## src/rtl/databus.sv

```systemverilog
// Shared CP0 definitions: register numbers, exception codes, SR/Cause layouts
// and the fixed fetch addresses used by the core.
package databus;

  localparam logic [4:0] CP0_SR    = 5'd12;
  localparam logic [4:0] CP0_CAUSE = 5'd13;
  localparam logic [4:0] CP0_EPC   = 5'd14;
  localparam logic [4:0] CP0_PRID  = 5'd15;

  localparam logic [31:0] HANDLER_PC = 32'h0000_4180;
  localparam logic [31:0] RESET_PC   = 32'h0000_3000;

  typedef enum logic [4:0] {
    Int  = 5'd0,
    AdEL = 5'd4,
    AdES = 5'd5,
    RI   = 5'd10,
    Ov   = 5'd12
  } EXCCODE;

  typedef struct packed {
    logic [15:0] rsvd_hi;
    logic [5:0]  im;
    logic [7:0]  rsvd_lo;
    logic        exl;
    logic        ie;
  } sr_t;

  typedef struct packed {
    logic        bd;
    logic [14:0] rsvd_hi;
    logic [5:0]  ip;
    logic [2:0]  rsvd_mid;
    logic [4:0]  exccode;
    logic [1:0]  rsvd_lo;
  } cause_t;

endpackage

```

## src/rtl/cp0_req_gen.sv

```systemverilog
// Exception/interrupt request decode from live inputs and current SR bits.
// Purely combinational; no state and no backpressure.
module cp0_req_gen
  import databus::*;
(
  input  logic [5:0] im_i,
  input  logic       ie_i,
  input  logic       exl_i,
  input  logic [5:0] hwint_i,
  input  logic [4:0] exccode_i,
  output logic       int_req_o,
  output logic       exc_req_o,
  output logic       req_o,
  output logic [4:0] rec_exccode_o
);

  assign int_req_o = (|(hwint_i & im_i)) & ie_i & ~exl_i;
  assign exc_req_o = (exccode_i != 5'd0) & ~exl_i;
  assign req_o     = int_req_o | exc_req_o;

  // An interrupt outranks a synchronous exception in the same cycle.
  assign rec_exccode_o = int_req_o ? Int : exccode_i;

endmodule

```

## src/rtl/cp0_exc_ctrl.sv

```systemverilog
// CP0 exception controller: SR/Cause/EPC/PRId state, mtc0/mfc0/eret, flush request.
// Req/EPC_out/rdata are same-cycle combinational; state updates on the next edge.
module cp0_exc_ctrl
  import databus::*;
#(
  parameter logic [31:0] PRID_VAL   = 32'h2005_0704,
  parameter logic [31:0] HANDLER_PC = 32'h0000_4180
) (
  input  logic        clk,
  input  logic        reset,
  input  logic        we,
  input  logic [4:0]  addr,
  input  logic [31:0] wdata,
  output logic [31:0] rdata,
  input  logic [31:0] PC_in,
  input  logic        BD_in,
  input  logic [4:0]  ExcCode_in,
  input  logic [5:0]  HWInt,
  input  logic        eret,
  output logic        Req,
  output logic [31:0] EPC_out
);

  logic [5:0]  im_q, im_d;
  logic        exl_q, exl_d;
  logic        ie_q, ie_d;
  logic        bd_q, bd_d;
  logic [5:0]  ip_q, ip_d;
  logic [4:0]  exccode_q, exccode_d;
  logic [31:0] epc_q, epc_d;

  logic        int_req;
  logic        exc_req;
  logic        req_raw;
  logic [4:0]  rec_exccode;
  logic [31:0] trap_pc;
  logic        epc_wr;
  sr_t         sr_rd;
  cause_t      cause_rd;

  cp0_req_gen u_req_gen (
    .im_i          (im_q),
    .ie_i          (ie_q),
    .exl_i         (exl_q),
    .hwint_i       (HWInt),
    .exccode_i     (ExcCode_in),
    .int_req_o     (int_req),
    .exc_req_o     (exc_req),
    .req_o         (req_raw),
    .rec_exccode_o (rec_exccode)
  );

  assign Req     = req_raw & reset;
  assign trap_pc = (BD_in ? (PC_in - 32'd4) : PC_in) & 32'hFFFF_FFFC;
  assign epc_wr  = we && (addr == CP0_EPC);

  // Forward a same-cycle mtc0 EPC so a back-to-back eret sees the new target.
  always_comb begin
    EPC_out = epc_q;
    if (!reset) begin
      EPC_out = 32'd0;
    end else if (Req) begin
      EPC_out = HANDLER_PC;
    end else if (epc_wr) begin
      EPC_out = wdata & 32'hFFFF_FFFC;
    end
  end

  always_comb begin
    sr_rd     = '0;
    sr_rd.im  = im_q;
    sr_rd.exl = exl_q;
    sr_rd.ie  = ie_q;

    cause_rd         = '0;
    cause_rd.bd      = bd_q;
    cause_rd.ip      = ip_q;
    cause_rd.exccode = exccode_q;

    case (addr)
      CP0_SR:    rdata = sr_rd;
      CP0_CAUSE: rdata = cause_rd;
      CP0_EPC:   rdata = epc_q;
      CP0_PRID:  rdata = PRID_VAL;
      default:   rdata = 32'd0;
    endcase
  end

  always_comb begin
    im_d      = im_q;
    exl_d     = exl_q;
    ie_d      = ie_q;
    bd_d      = bd_q;
    exccode_d = exccode_q;
    epc_d     = epc_q;
    ip_d      = HWInt;

    if (Req) begin
      exl_d     = 1'b1;
      bd_d      = BD_in;
      exccode_d = rec_exccode;
      epc_d     = trap_pc;
    end else begin
      if (we && (addr == CP0_SR)) begin
        im_d  = wdata[15:10];
        exl_d = wdata[1];
        ie_d  = wdata[0];
      end
      if (epc_wr) begin
        epc_d = wdata & 32'hFFFF_FFFC;
      end
      // eret clears EXL even when an mtc0 SR in the same cycle tries to set it.
      if (eret) begin
        exl_d = 1'b0;
      end
    end
  end

  always_ff @(posedge clk or negedge reset) begin
    if (!reset) begin
      im_q      <= '0;
      exl_q     <= 1'b0;
      ie_q      <= 1'b0;
      bd_q      <= 1'b0;
      ip_q      <= '0;
      exccode_q <= '0;
      epc_q     <= '0;
    end else begin
      im_q      <= im_d;
      exl_q     <= exl_d;
      ie_q      <= ie_d;
      bd_q      <= bd_d;
      ip_q      <= ip_d;
      exccode_q <= exccode_d;
      epc_q     <= epc_d;
    end
  end

endmodule

```

## config.mk

```make
export PLATFORM = ihp-sg13g2
export DESIGN_NAME = cp0_exc_ctrl
export DESIGN_NICKNAME = d
export VERILOG_FILES = /design/src/rtl/databus.sv /design/src/rtl/cp0_req_gen.sv /design/src/rtl/cp0_exc_ctrl.sv
export SDC_FILE = /design/constraint.sdc
export NUM_CORES = 1
export LEC_CHECK = 0
export ABC_AREA = 1
export BUFFER_PORTS_ARGS = -buffer_cell sg13g2_buf_2
export CORE_UTILIZATION = 51
export CTS_CLUSTER_DIAMETER = 40
export DETAILED_ROUTE_END_ITERATION = 16
export PLACE_DENSITY = 0.83
export SYNTH_ARGS = -nofsm -noshare
export SYNTH_HDL_FRONTEND = slang
export SYNTH_SLANG_ARGS = --single-unit
```

## constraint.sdc

```tcl
create_clock -name clk -period 1.9 [get_ports clk]
set_clock_uncertainty 0.1 [all_clocks]
set_input_delay 0.285 -clock clk [delete_from_list [all_inputs] [get_ports clk]]
set_output_delay 0.285 -clock clk [all_outputs]
set_load 0.005 [all_outputs]
```

## ihp-sg13g2_excerpts/config.mk

```make
# From ihp-sg13g2/config.mk (excerpt)
# The design's config.mk overrides what is set with ?=.
export DONT_USE_CELLS += \
sg13g2_lgcp_1 \
sg13g2_sighold \
sg13g2_slgcp_1 \
sg13g2_dfrbp_2
export IO_PLACER_V ?= Metal2
export IO_PLACER_H ?= Metal3
export CORE_MARGIN ?= 17.5
export PLACE_DENSITY ?= 0.65
export MIN_ROUTING_LAYER    ?= Metal2
export MAX_ROUTING_LAYER    ?= Metal5
```

## ihp-sg13g2_excerpts/tech.lef

```lef
# From ihp-sg13g2/lef/sg13g2_tech.lef (excerpt)
LAYER Metal1
  TYPE ROUTING ;
  DIRECTION HORIZONTAL ;
  PITCH 0.42 ;
  WIDTH 0.16 ;
END Metal1
LAYER Metal2
  TYPE ROUTING ;
  DIRECTION VERTICAL ;
  PITCH 0.48 ;
  WIDTH 0.20 ;
END Metal2
LAYER Metal3
  TYPE ROUTING ;
  DIRECTION HORIZONTAL ;
  PITCH 0.42 ;
  WIDTH 0.20 ;
END Metal3
LAYER Metal4
  TYPE ROUTING ;
  DIRECTION VERTICAL ;
  PITCH 0.48 ;
  WIDTH 0.20 ;
END Metal4
LAYER Metal5
  TYPE ROUTING ;
  DIRECTION HORIZONTAL ;
  PITCH 0.42 ;
  WIDTH 0.20 ;
END Metal5
# From ihp-sg13g2/lef/sg13g2_stdcell.lef (excerpt)
SITE CoreSite
  CLASS CORE ;
  SIZE 0.48 BY 3.78 ;
END CoreSite
```

## ihp-sg13g2_excerpts/setRC.tcl

```tcl
# From ihp-sg13g2/setRC.tcl (excerpt)
# kohm/um and pF/um, for estimates until the routed wires are extracted.
set_layer_rc -layer Metal2 -resistance 2.53519E-03 -capacitance 1.69121E-04
set_layer_rc -layer Metal3 -resistance 1.54329E-03 -capacitance 1.82832E-04
set_layer_rc -layer Metal4 -resistance 6.31424E-04 -capacitance 1.66454E-04
set_layer_rc -layer Metal5 -resistance 6.84051E-04 -capacitance 8.57431E-05
set_wire_rc -signal -resistance 2.07259E-03 -capacitance 1.73072E-04
set_wire_rc -clock -resistance 2.48603E-03 -capacitance 1.44812E-04
```

## ihp-sg13g2_excerpts/cells.lib

```liberty
/* Parts of the Liberty data used for synthesis and timing (excerpt, values as in the source). It
   holds, for a selection of cell families, the type with the most total area after synthesis of run
   1. It also covers part of the worst setup path after layout of run 1. Some of that path's arcs
   have their delay table, with only the index points near the path's slews and loads. Further
   tables are examples, with their first few index points only. Other cells, attributes and tables
   are omitted. */
/* ihp-sg13g2/lib/sg13g2_stdcell_typ_1p20V_25C.lib */
library (sg13g2_stdcell_typ_1p20V_25C) {
  delay_model : table_lookup;
  capacitive_load_unit (1,pf);
  leakage_power_unit : "1pW";
  time_unit : "1ns";
  voltage_unit : "1V";
  input_threshold_pct_fall : 50;
  input_threshold_pct_rise : 50;
  nom_temperature : 25;
  nom_voltage : 1.2;
  output_threshold_pct_fall : 50;
  output_threshold_pct_rise : 50;
  slew_lower_threshold_pct_fall : 20;
  slew_lower_threshold_pct_rise : 20;
  slew_upper_threshold_pct_fall : 80;
  slew_upper_threshold_pct_rise : 80;
  operating_conditions (sg13g2_stdcell_typ_1p20V_25C) {
    process : 1;
    temperature : 25;
    voltage : 1.2;
  }
  lu_table_template (TIMING_DELAY_7x7ds1) {
    variable_1 : input_net_transition;
    variable_2 : total_output_net_capacitance;
  }
  power_lut_template (passive_POWER_7x1ds1) {
    variable_1 : input_transition_time;
  }
  cell (sg13g2_a21oi_2) {
    area : 14.5152;
    pin (Y) {
      direction : "output";
      function : "!((A1*A2)+B1)";
      timing () {
        related_pin : "A2";
        timing_sense : negative_unate;
        timing_type : combinational;
        cell_fall (TIMING_DELAY_7x7ds1) {
          index_1 ("0.0966, 0.174");
          index_2 ("0.001, 0.0468");
          values ( \
            "0.0687005, 0.175312", \
            "0.0866366, 0.20758" \
          );
        }
      }
    }
    pin (A1) {
      direction : "input";
      capacitance : 0.00581304;
    }
    pin (A2) {
      direction : "input";
      capacitance : 0.00608028;
    }
    pin (B1) {
      direction : "input";
      capacitance : 0.00564011;
    }
  }
  cell (sg13g2_buf_2) {
    area : 9.072;
    pin (X) {
      direction : "output";
      function : "A";
      timing () {
        related_pin : "A";
        timing_sense : positive_unate;
        timing_type : combinational;
        cell_rise (TIMING_DELAY_7x7ds1) {
          index_1 ("0.0186, 0.0966, 0.174");
          index_2 ("0.001, 0.0468");
          values ( \
            "0.0560683, 0.126202", \
            "0.0935084, 0.164723", \
            "0.117733, 0.190429" \
          );
        }
      }
    }
    pin (A) {
      direction : "input";
      capacitance : 0.00261926;
    }
  }
  cell (sg13g2_dfrbpq_1) {
    area : 48.9888;
    cell_leakage_power : 510.516;
    pin (Q) {
      direction : "output";
      function : "IQ";
    }
    pin (CLK) {
      direction : "input";
      capacitance : 0.00276968;
      internal_power () {
        rise_power (passive_POWER_7x1ds1) {
          index_1 ("0.0186, 0.0966");
          values ( \
            "0.0110468, 0.0106605" \
          );
        }
      }
    }
    pin (D) {
      direction : "input";
      capacitance : 0.00141962;
    }
    pin (RESET_B) {
      direction : "input";
      capacitance : 0.00508666;
    }
    ff (IQ,IQN) {
      clear : "RESET_B'";
      clocked_on : "CLK";
      next_state : "D";
    }
  }
  cell (sg13g2_nand2_1) {
    area : 7.2576;
    cell_leakage_power : 81.2456;
    pin (Y) {
      direction : "output";
      function : "!(A*B)";
    }
    pin (A) {
      direction : "input";
      capacitance : 0.00288593;
    }
    pin (B) {
      direction : "input";
      capacitance : 0.00297812;
    }
  }
  cell (sg13g2_nand2_2) {
    area : 10.8864;
    pin (Y) {
      direction : "output";
      function : "!(A*B)";
      timing () {
        related_pin : "B";
        timing_sense : negative_unate;
        timing_type : combinational;
        cell_rise (TIMING_DELAY_7x7ds1) {
          index_1 ("0.0186, 0.0966, 0.174");
          index_2 ("0.001, 0.0468, 0.078");
          values ( \
            "0.0246127, 0.0903247, 0.133784", \
            "0.0487727, 0.133504, 0.17829", \
            "0.0611994, 0.168046, 0.21761" \
          );
        }
      }
    }
    pin (A) {
      direction : "input";
      capacitance : 0.00559162;
    }
    pin (B) {
      direction : "input";
      capacitance : 0.00571313;
    }
  }
  cell (sg13g2_nor2_1) {
    area : 7.2576;
    pin (Y) {
      direction : "output";
      function : "!(A+B)";
      timing () {
        related_pin : "B";
        timing_sense : negative_unate;
        timing_type : combinational;
        cell_rise (TIMING_DELAY_7x7ds1) {
          index_1 ("0.0186, 0.0966, 0.174");
          index_2 ("0.001, 0.0234");
          values ( \
            "0.0354437, 0.167884", \
            "0.0583183, 0.203188", \
            "0.0706742, 0.236449" \
          );
        }
      }
    }
    pin (A) {
      direction : "input";
      capacitance : 0.00304068;
    }
    pin (B) {
      direction : "input";
      capacitance : 0.00291906;
    }
  }
  cell (sg13g2_o21ai_1) {
    area : 9.072;
    cell_leakage_power : 126.64;
    pin (Y) {
      direction : "output";
      function : "!((A1+A2)*B1)";
    }
    pin (A1) {
      direction : "input";
      capacitance : 0.00337155;
    }
    pin (A2) {
      direction : "input";
      capacitance : 0.0033406;
    }
    pin (B1) {
      direction : "input";
      capacitance : 0.00320963;
    }
  }
}
```

---- After elaboration in Yosys (flattened, before gate mapping) ----
Index checks and enable logic that the tools add are counted.
word-level totals
  register bits after elaboration ......... 52
  output and inout port bits .............. 65
  word-level logic and storage cells ...... 36
cells by class
  add/subtract/negate cells ............... 1
  equality and inequality tests ........... 4
  multiplexer cells ....................... 10
  bitwise logic cells ..................... 8
  reductions and logical operators ........ 6
operators by type and width
  cell                                                  count
  two-way mux 32 bit                                    5
  one-hot mux 32 bit (4 select lines)                   1
  subtractor 32 x 3 -> 32 bit (second input constant)   1
  equality test 5 x 4 -> 1 bit (second input constant)  4
  AND 6 bit                                             1
  OR reduction 6 bit                                    1
  two-way mux 5 bit                                     1
  nonzero test 5 bit                                    1
  AND 1 bit                                             4
  two-way mux 1 bit                                     3
  nonzero test 3 bit                                    1
  logical AND 1 bit                                     2
  inverter 1 bit                                        2
  AND reduction 2 bit                                   1
  OR 1 bit                                              1

---- Logic depth before layout (Yosys ltp) ----
Gate-level depths: netlist of run 1.
  depth after elaboration ................. 8
  mapped depth ............................ 13
  gate-level depth less buffers ........... 12

---- Hierarchy ----
From an unflattened synthesis of run 1, not the netlist that was laid out.
second synthesis, totals
  cell total of the unflattened synthesis .. 486
  area total of the unflattened synthesis .. 6125.4 um^2
by module, submodules not included
  module        instances  cells an instance  area each (um^2)  seq. area each (um^2)
  cp0_exc_ctrl  1          456                5865.9            2547.4
  cp0_req_gen   1          30                 259.5             0.0

---- Worst setup path after synthesis of run 1 ----
Ideal clock, no wire load.
  path type ............................... in2reg
  start ................................... input port PC_in[3]
  end ..................................... register epc_q[31]
  setup time .............................. 118 ps
  data arrival time ....................... 1444 ps
  data required time ...................... 1682 ps
  slack ................................... 238 ps
  cell stages on the path ................. 12
  buffers on the path ..................... 1
  path through ............................ inv_4 -> nand3_1 -> nor2_2 -> nand3_1 -> buf_4 -> nor3_2 -> nand4_1 -> nor3_2 -> nand2_1 -> nand2_1 -> nand3_1 -> nand2_1
on the way
  longest elaborated chain between the ends .. 3
RTL lines
  element                      line                 text
  start: declaration           cp0_exc_ctrl.sv:15   input logic [31:0] PC_in,
  subtractor 32 x 3 -> 32 bit  cp0_exc_ctrl.sv:54   assign trap_pc = (BD_in ? (PC_in - 32'd4) : PC_in) & 32'hFFFF_FFFC;
  two-way mux 32 bit           cp0_exc_ctrl.sv:54
  two-way mux 32 bit           cp0_exc_ctrl.sv:98   if (Req) begin
  named net epc_d[31]          cp0_exc_ctrl.sv:30   logic [31:0] epc_q, epc_d;
  end signal: assignment       cp0_exc_ctrl.sv:135  epc_q <= epc_d;
  end: declaration             cp0_exc_ctrl.sv:30
The timed path passes the listed nets, and every way through them passes these cells.
A chain may end at the register's enable or synchronous reset.

---- Final worst setup path of run 1 ----
  start ................................... register im_q[4]
  end ..................................... output port EPC_out[24]
on the way
  longest elaborated chain between the ends .. 8
RTL lines
  element                   line                 text
  start: declaration        cp0_exc_ctrl.sv:24   logic [5:0] im_q, im_d;
  start signal: assignment  cp0_exc_ctrl.sv:129  im_q <= im_d;
  AND 6 bit                 cp0_req_gen.sv:17    assign int_req_o = (|(hwint_i & im_i)) & ie_i & ~exl_i;
  OR reduction 6 bit        cp0_req_gen.sv:17
  AND 1 bit (2 in a row)    cp0_req_gen.sv:17
  OR 1 bit                  cp0_req_gen.sv:19    assign req_o = int_req_o | exc_req_o;
  AND 1 bit                 cp0_exc_ctrl.sv:53   assign Req = req_raw & reset;
  two-way mux 32 bit        cp0_exc_ctrl.sv:62   end else if (Req) begin
  two-way mux 32 bit        cp0_exc_ctrl.sv:60   if (!reset) begin
  end: declaration          cp0_exc_ctrl.sv:21   output logic [31:0] EPC_out
No other way between the ends.

---- The excerpt's cells in the synthesized netlist of run 1 ----
instances and area
  library cell      count  area of all instances (um^2)
  dfrbpq_1          52     2547.4
  nand2_1           110    798.3
  o21ai_1           77     698.5
  nor2_1            73     529.8
  nand2_2           1      10.9
  other types (20)  176    1469.6
  total             489    6054.6

---- Worst setup path after layout of run 1, arc by arc ----
Loads are pin plus wire capacitance. Wire resistance can move a delay away from a plain table lookup.
start of the path
  path type ............................... reg2out
  launch clock arrival .................... 0.2317 ns
arcs
  library cell  arc       edge in and out  wire delay to the input (ns)  input transition (ns)  output load (pF)  cell delay (ns)
  dfrbpq_2      CLK to Q  rise to fall     0.0000                        0.0456                 0.0127            0.1957
  nand2_2       B to Y    fall to rise     0.0002                        0.0327                 0.0086            0.0404
  nand2_2       B to Y    rise to fall     0.0001                        0.0324                 0.0077            0.0526
  a221oi_1      C1 to Y   fall to rise     0.0001                        0.0358                 0.0082            0.1210
  a21oi_2       A2 to Y   rise to fall     0.0001                        0.1665                 0.0100            0.1082
  nand3b_1      A_N to Y  fall to fall     0.0001                        0.0630                 0.0132            0.1688
  nand2_2       A to Y    fall to rise     0.0002                        0.1334                 0.0242            0.0948
  buf_8         A to X    rise to rise     0.0002                        0.0775                 0.0528            0.1044
  buf_8         A to X    rise to rise     0.0014                        0.0403                 0.0349            0.0795
  nand2_1       A to Y    rise to fall     0.0008                        0.0307                 0.0130            0.0856
  nor2_1        B to Y    fall to rise     0.0001                        0.0885                 0.0036            0.0724
  buf_2         A to X    rise to rise     0.0000                        0.0601                 0.0077            0.0863
at the end point
  data arrival time ....................... 1.4450 ns
  data required time ...................... 1.5150 ns
  slack ................................... 0.0700 ns

==> results.yml, run 1 <==
timing:
  layout_setup_ws_ps: 70.0
  rsz0062_at_grt: "true"
  slew_headroom_pct: 88.4
  finalCritPeriodShare_pct: 96.3
  drv_fanout: 0
  worst_slew_pin_slew_ps: 290
  setup_viol: 0
  hold_violations: 0
  post-route-min-period_ps: 1830
  fmax_mhz: 546
  final.setup.tns_ps: 0
  slew_viol_final: 0
setup_path:
  path_cells: "nand2_2 > nand2_2 > a221oi_1 > a21oi_2 > nand3b_1 > nand2_2 > buf_8 > buf_8 > nand2_1 > nor2_1 > buf_2"
  cpMostUsedCell: "nand2_2"
  critical_path_required_ps: 1510
  cp_max_fo: 8
  critPathCaptureType: "output pin"
  crit_arrival_ps: 1440
  r2r_slack_ps: 370
  crit_path_max_incr_delay_ps: 200
  startpoint_type: "register"
  path_class: "register to output pin"
  critPathBufInv: 3
  cp_top_family: "simple AND/OR/NAND/NOR gates"
  cp_slowest_cell: "dfrbpq_2"
global_routing:
  grt_pass1_wl_um: 23500
  antenna_found_initial: 0
  grt_max_degree: 9
  grt-ovfl-total: 0
  grt_pass1_vias: 3798
  grtUsageTotal_pct: 10.2
routing:
  wirelength_um: 16100
  wl_per_cell_um: 23.3
  drtPass1Iterations: 4
  via_count: 3784
  ant_nets: 0
  drtIter0Drc: 258
  drc: 0
  viasPerCell: 5.50
clock_tree:
  cts_hold_buf: 0
  cts_root_buffer: "buf_4"
  clk_latency_ps: 240
  cts_tree: "done"
  clock-sinks: 52
  cts.path.max_buffers: 2
  numCtsBuffers: 9
  h-tree-depth: 3
  path_clk_slew_ps: 50
layout:
  final_common_cell: "buf_2"
  insertedDiodeCount: 0
  area_growth_pct: 32.9
  nNetsFinal: 771
  drive_gt1_share_pct: 29.9
  multiInputGateArea_um2: 3070
  layout_common_cells: "buf_2, nand2_1, o21ai_1"
  seqCellArea_um2: 2550
  design_area_um2: 8050
  nFillCells: 588
die:
  core-area_um2: 11500
  num_tap_cells: 0
  io_pins: 150
  die_height_um: 144
  dieWidth_um: 144
  initial_utilization_pct: 52.7
  die_area_um2: 20700
  rows: 28
yosys:
  ys_seq_elements: 52
  ys_types: 25
  synthesis.nets: 574
  synth_area_leader_cell: "dfrbpq_1"
  synth_top_area_share_pct: 42.1
  yosysWarningCount: 1
  ys_top_cells_by_area: "dfrbpq_1, nand2_1, o21ai_1"
  ys_seq_area_share_pct: 42.1
  synth_cells: 489
  avgSynthCellArea_um2: 12.4
  syn_area_um2: 6050
power:
  power_density_nw_per_um2: 354
  clkPwrFrac_pct: 14.8
  p_switching_w: 0.000643
  netSwitchingFraction_pct: 22.6
  internal_power_w: 0.00221
  comb_power_share_pct: 22.6
  peakVddDrop_uv: 8130
  pwr-share-seq_pct: 62.6
  leakagePower_nw: 264
placement:
  pre_cts_slack_ps: 41.4
  io_buffer_count: 147
  hpwl_um: 13200
  gp_congestion: 0.593
  place_area_um2: 7700
outcome:
  outcome: "complete, no violations"
run:
  drv_cap: 0
min_path:
  hold_path.class: "input pin to register"
[metrics by stage]
step	power, W	utilization, %	hold WS (ps)	std cells
5_1_grt	0.00299	70.1	9.67	688
6_report	0.00285	70.1	42.2	688
3_5_place_dp	0.00239	67.1	188	666
4_1_cts	0.00280	68.4	30.7	679
3_3_place_gp	0.00236	67.1	187	666
2_1_floorplan	0.00211	-	171	489
[what timing repair did]
item / CTS / global route
pin swaps: 0 / 3
gates resized for setup: 1 / 31
setup buffers: 0 / 10
setup endpoints to repair: 8 / 33
[cells by family (layout without fill, tap and decap cells)]
logic type,after synthesis,count (layout),share of synthesized area (%)
xor+xnor,12,12,2.88
compound gates,99,99,15.1
simple gates,239,239,31.0
buf+inv,87,286,8.90
flops,52,52,42.1
[worst paths after layout]
kind                          start      endpoint  cells after the start
max                         im_q[4]   EPC_out[24]                     11
min                        HWInt[1]       ip_q[1]                      1
max reg2reg                 im_q[4]     epc_q[27]                     11
min reg2reg                    bd_q          bd_q                      2
max in group asynchronous     reset     epc_q[29]                      5
min in group asynchronous     reset  exccode_q[0]                      2
[state kept, by name, indices dropped and copies added (netlist names)]
signal     flops
bd_q           1
epc_q         32
exccode_q      5
exl_q          1
ie_q           1
im_q           6
ip_q           6
[worst reg2reg max path, stage by stage, from the launching register on]
cell and delay (ps):
dfrbpq_2 200, nand2_2 40, nand2_2 50, a221oi_1 120
a21oi_2 110, nand3b_1 170, nand2_2 100, buf_8 100
inv_1 120, buf_1 170, o21ai_1 80, nand2_1 70
[power groups by stage]
stage	logic [W]	clock network, W	registers (W)
3_3_place_gp	0.000565	0	0.00180
2_1_floorplan	0.000321	0	0.00179
4_1_cts	0.000588	0.000431	0.00178
3_5_place_dp	0.000584	0	0.00180
6_report	0.000645	0.000421	0.00179
5_1_grt	0.000712	0.000476	0.00180
[layout make-up]
type                       instances  area share (%)
timing repair buffer             208            23.7
sequential                        52            31.7
inverter                          65            4.55
multi-input combinational        350            38.2
clock buffer                       9            1.62
clock inverter                     4           0.271
[cell usage after synthesis (all sizes together)]
cell type / instances
a21oi: 18
a221oi: 3
a22oi: 1
and2: 7
and3: 2
buf: 22
dfrbpq: 52
inv: 65
nand2: 111
nand2b: 7
nand3: 16
nand3b: 1
nand4: 2
nor2: 75
nor2b: 11
nor3: 6
o21ai: 77
or2: 1
xnor2: 9
xor2: 3
[metal layers]
layer | GRT usage [%] | share of wire (%) | up-vias | wire length [um]
Metal5 | 0 | 0 | - | 0
Metal4 | 0.136 | 3.6 | 0 | 573
Metal3 | 16.4 | 45 | 106 | 7210
Metal2 | 25.2 | 52 | 1705 | 8270
Metal1 | - | - | 1973 | -
(Power assumes the default switching activity.)
==> run 2, diff against run 1 <==
SYNTH_HIERARCHICAL = 1   (was unset)
==> results.yml, run 2 <==
layout:
  layout_common_cells: "buf_2, nand2_1, nor2_1"
  regMostFlops: "epc_q"
  area_growth_pct: 28.6
  postLayoutCoreUtil_pct: 68.2
  top_regs: "epc_q x32, im_q x6, ip_q x6"
  final_common_cell: "buf_2"
  insertedDiodeCount: 0
  drive_gt1_share_pct: 28.7
  design_area_um2: 7870
  nNetsFinal: 756
  largest_reg_flops: 32
clock_tree:
  path_clk_slew_ps: 50
  cts_root_buffer: "buf_4"
  cts_tree: "done"
  clk_latency_ps: 230
  clock-sinks: 52
  cts_hold_buf: 0
  numCtsBuffers: 9
  cts.path.max_buffers: 2
  h-tree-depth: 3
die:
  rows: 28
  core-area_um2: 11500
  io_pins: 150
  num_tap_cells: 0
  die_area_um2: 20900
  initial_utilization_pct: 53.0
  dieWidth_um: 144
  die_height_um: 144
timing:
  hold_violations: 0
  worst_slew_pin_slew_ps: 310
  fmax_mhz: 559
  finalCritPeriodShare_pct: 94.1
  setup_viol: 0
  final.setup.tns_ps: 0
  drv_fanout: 0
  slew_viol_final: 0
  post-route-min-period_ps: 1790
  layout_setup_ws_ps: 112
  slew_headroom_pct: 87.6
routing:
  viasPerCell: 5.52
  wl_per_cell_um: 23.9
  wirelength_um: 16100
  ant_nets: 0
  via_count: 3712
  drtIter0Drc: 184
  drc: 0
  drtPass1Iterations: 4
setup_path:
  path_class: "register to output pin"
  worst_r2r_startpoint: "ie_q"
  critPathCaptureType: "output pin"
  critical_path_required_ps: 1510
  cp_max_fo: 8
  crit_arrival_ps: 1400
  worstRegToRegCells: 10
  regToRegEndpoint: "epc_q[5]"
  startpoint_type: "register"
  r2r_slack_ps: 350
power:
  leakagePower_nw: 267
  power_density_nw_per_um2: 359
  peakVddDrop_uv: 5450
global_routing:
  grt_pass1_vias: 3877
  grt-ovfl-total: 0
  grtUsageTotal_pct: 10.3
  grt_pass1_wl_um: 25100
  antenna_found_initial: 0
  grt_max_degree: 9
placement:
  hpwl_um: 13500
  pre_cts_slack_ps: 45.7
  place_area_um2: 7630
  gp_congestion: 0.580
  io_buffer_count: 147
yosys:
  avgSynthCellArea_um2: 12.6
  synthesis.nets: 569
  synth_cells: 484
  yosysWarningCount: 4
  syn_area_um2: 6110
min_path:
  hp-start: "HWInt[3]"
  min_to: "ip_q[3]"
  hold_path.class: "input pin to register"
  worstHoldPathCells: 1
run:
  drv_cap: 0
outcome:
  outcome: "complete, no violations"
-- run 2: worst max-delay path by stage --
| stage | depth (start not counted) | startpoint | to | slack (ps) |
|---|---|---|---|---|
| finish | 11 | ie_q | EPC_out[13] | 110 |
| global route | 14 | im_q[5] | EPC_out[20] | -2 |
| CTS | 14 | im_q[0] | EPC_out[22] | 0.3 |
| detailed placement | 11 | BD_in | epc_q[31] | 50 |
| global placement | 15 | HWInt[0] | EPC_out[20] | 110 |
| floorplan | 12 | HWInt[0] | EPC_out[0] | 290 |
-- run 2: metrics by stage --
| step | std cells | power, W | hold slack [ps] |
|---|---|---|---|
| floorplan | 484 | 0.00212 | 168 |
| CTS | 669 | 0.00281 | 35.1 |
| finish | 673 | 0.00282 | 44.5 |
| global placement | 656 | 0.00236 | 181 |
| global route | 673 | 0.00296 | 21.8 |
| detailed placement | 656 | 0.00238 | 187 |
-- run 2: final cells by class --
class,count,area (um^2)
multi-input cells,350,3080
flip-flops and latches,52,2550
fillers,643,3670
clock buffers,9,131
repair buffers,197,1740
clock inverters,4,21.8
inverters,61,341
-- run 2: routing by layer --
layer,wire (um),track usage (%)
Metal2,8660,27.0
Metal3,6910,15.7
Metal4,502,0.153
Metal5,0,0
-- run 2: power breakdown --
part	internal [W]	switching, W	total [W]
Clock	0.000182	0.000253	0.000434
Combinational	0.000261	0.000329	0.000590
Sequential	0.00174	0.0000584	0.00180
-- run 2: repair_timing --
action                                  4_1_cts  5_1_grt
setup buffers                                 0        4
pin swaps                                     0        1
resized for setup                             4       14
endpoints found under the setup margin       12       29
-- run 2: worst max-delay path, stage by stage (launching register included) --
cell and delay [ps]:
dfrbpq_1 210, nor2b_2 190, nand2_2 80, nand2_2 50
nand2_2 80, inv_2 50, buf_4 120, buf_1 120
a21oi_1 50, o21ai_1 80, nor2_1 60, buf_2 80
==> run 3, diff against run 2 <==
CORE_MARGIN = 20   (was unset)
CORE_UTILIZATION = 45   (was 51)
PLACE_DENSITY = 0.74   (was 0.83)
SLEW_MARGIN = 15   (was unset)
==> results.yml, run 3 (same netlist as run 2, synthesis figures left out) <==
layout:
  insertedDiodeCount: 0
  top_regs: "epc_q x32, im_q x6, ip_q x6"
  layout_common_cells: "buf_2, nand2_1, nor2_1"
  area_growth_pct: 29.6
  fin_cells: 682
  design_area_um2: 7920
  final_common_cell: "buf_2"
  regMostFlops: "epc_q"
  nFillCells: 775
  nNetsFinal: 765
  largest_reg_flops: 32
  drive_gt1_share_pct: 28.0
min_path:
  hp-start: "HWInt[4]"
  hold_path.class: "input pin to register"
setup_path:
  crit_arrival_ps: 1810
  path_class: "input pin to register"
  critical_path_required_ps: 1920
  critPathCaptureType: "register"
  startpoint_type: "input pin"
  worst_r2r_startpoint: "ie_q"
  startpoint: "addr[2]"
  cp_max_fo: 8
  r2r_slack_ps: 140
power:
  power_density_nw_per_um2: 355
  leakagePower_nw: 366
  p_total_w: 0.00281
  peakVddDrop_uv: 4310
die:
  rows: 30
  die_area_um2: 24500
  die_height_um: 157
  io_pins: 150
  core-area_um2: 13200
  dieWidth_um: 157
  initial_utilization_pct: 46.4
  num_tap_cells: 0
global_routing:
  metal4_usage_pct: 0.228
  grt_max_degree: 9
  grt_util_metal3_pct: 13.7
  grtUsageTotal_pct: 8.92
  metal2_usage_pct: 22.9
  grt_pass1_vias: 3794
  antenna_found_initial: 0
  grt_pass1_wl_um: 24600
  busiest_layer: "Metal2"
  grt-ovfl-total: 0
outcome:
  outcome: "complete, no violations"
routing:
  via_count: 3742
  drc: 0
  viasPerCell: 5.49
  wirelength_um: 16300
  drtIter0Drc: 190
  ant_nets: 0
  drtPass1Iterations: 4
  wl_per_cell_um: 23.9
timing:
  setup_viol: 0
  post-route-min-period_ps: 1790
  worst_slew_pin_slew_ps: 276
  slew_headroom_pct: 89.0
  slew_viol_final: 0
  finalCritPeriodShare_pct: 94.4
  holdWs_ps: 46.8
  fmax_mhz: 558
  hold_violations: 0
  drv_fanout: 0
clock_tree:
  path_clk_slew_ps: 50
  clk_latency_ps: 230
  cts_hold_buf: 0
  cts_tree: "done"
  cts.path.max_buffers: 2
  h-tree-depth: 3
  cts_root_buffer: "buf_4"
  clock-sinks: 52
  numCtsBuffers: 9
placement:
  placed_cells: 656
  gp_congestion: 0.586
  io_buffer_count: 147
  hpwl_um: 13700
  place_area_um2: 7620
run:
  drv_cap: 0
-- run 3: final cells by class --
cell class	instances	area (um^2)	share of cell area, %
inverter	61	341	4.31
multi-input combinational	350	3080	38.9
timing repair buffer	206	1790	22.6
clock inverter	4	21.8	0.275
sequential	52	2560	32.3
clock buffer	9	131	1.65
-- run 3: critical path, cell delays in order --
cell and delay [ps]:
buf_2 50, nand2_1 60, nor2_1 80, nand2_1 80, nor2_1 110, buf_1 170, buf_1 210, a21oi_2 100
o21ai_1 70, buf_1 100, buf_1 60, buf_1 60, buf_1 70, buf_1 70, buf_1 70, buf_1 60
buf_1 60, nand2_1 40
-- run 3: report_power, final --
group          switching, W  internal (W)  total [W]
Combinational      0.000332      0.000266   0.000598
Clock              0.000231      0.000181   0.000412
Sequential        0.0000550       0.00174    0.00180
Total              0.000618       0.00219    0.00281
-- run 3: final timing paths --
| path | cells past startpoint | endpoint |
|---|---|---|
| max reg2reg | 18 | epc_q[12] |
| min reg2reg | 2 | bd_q |
| max in group asynchronous | 4 | epc_q[2] |
| min in group asynchronous | 1 | epc_q[7] |
| max | 18 | epc_q[12] |
| min | 1 | ip_q[4] |
-- run 3: per-stage QoR --
step	setup TNS [ps]	setup WS [ps]	util, %
2_1_floorplan	0	294	-
3_3_place_gp	0	121	57.8
3_5_place_dp	0	70.0	57.8
4_1_cts	0	16.6	59.1
5_1_grt	-21.7	-21.7	60.1
6_report	0	107	60.1
-- run 3: routing by layer --
metal	share of wire, %	wire length (um)
Metal4	3.0	491
Metal3	43	7020
Metal2	54	8780
Metal5	0.086	14
-- run 3: timing repair --
action,4_1_cts,5_1_grt
setup endpoints to repair,6,29
gates resized for setup,1,15
pin swaps,1,1
setup buffers,1,12
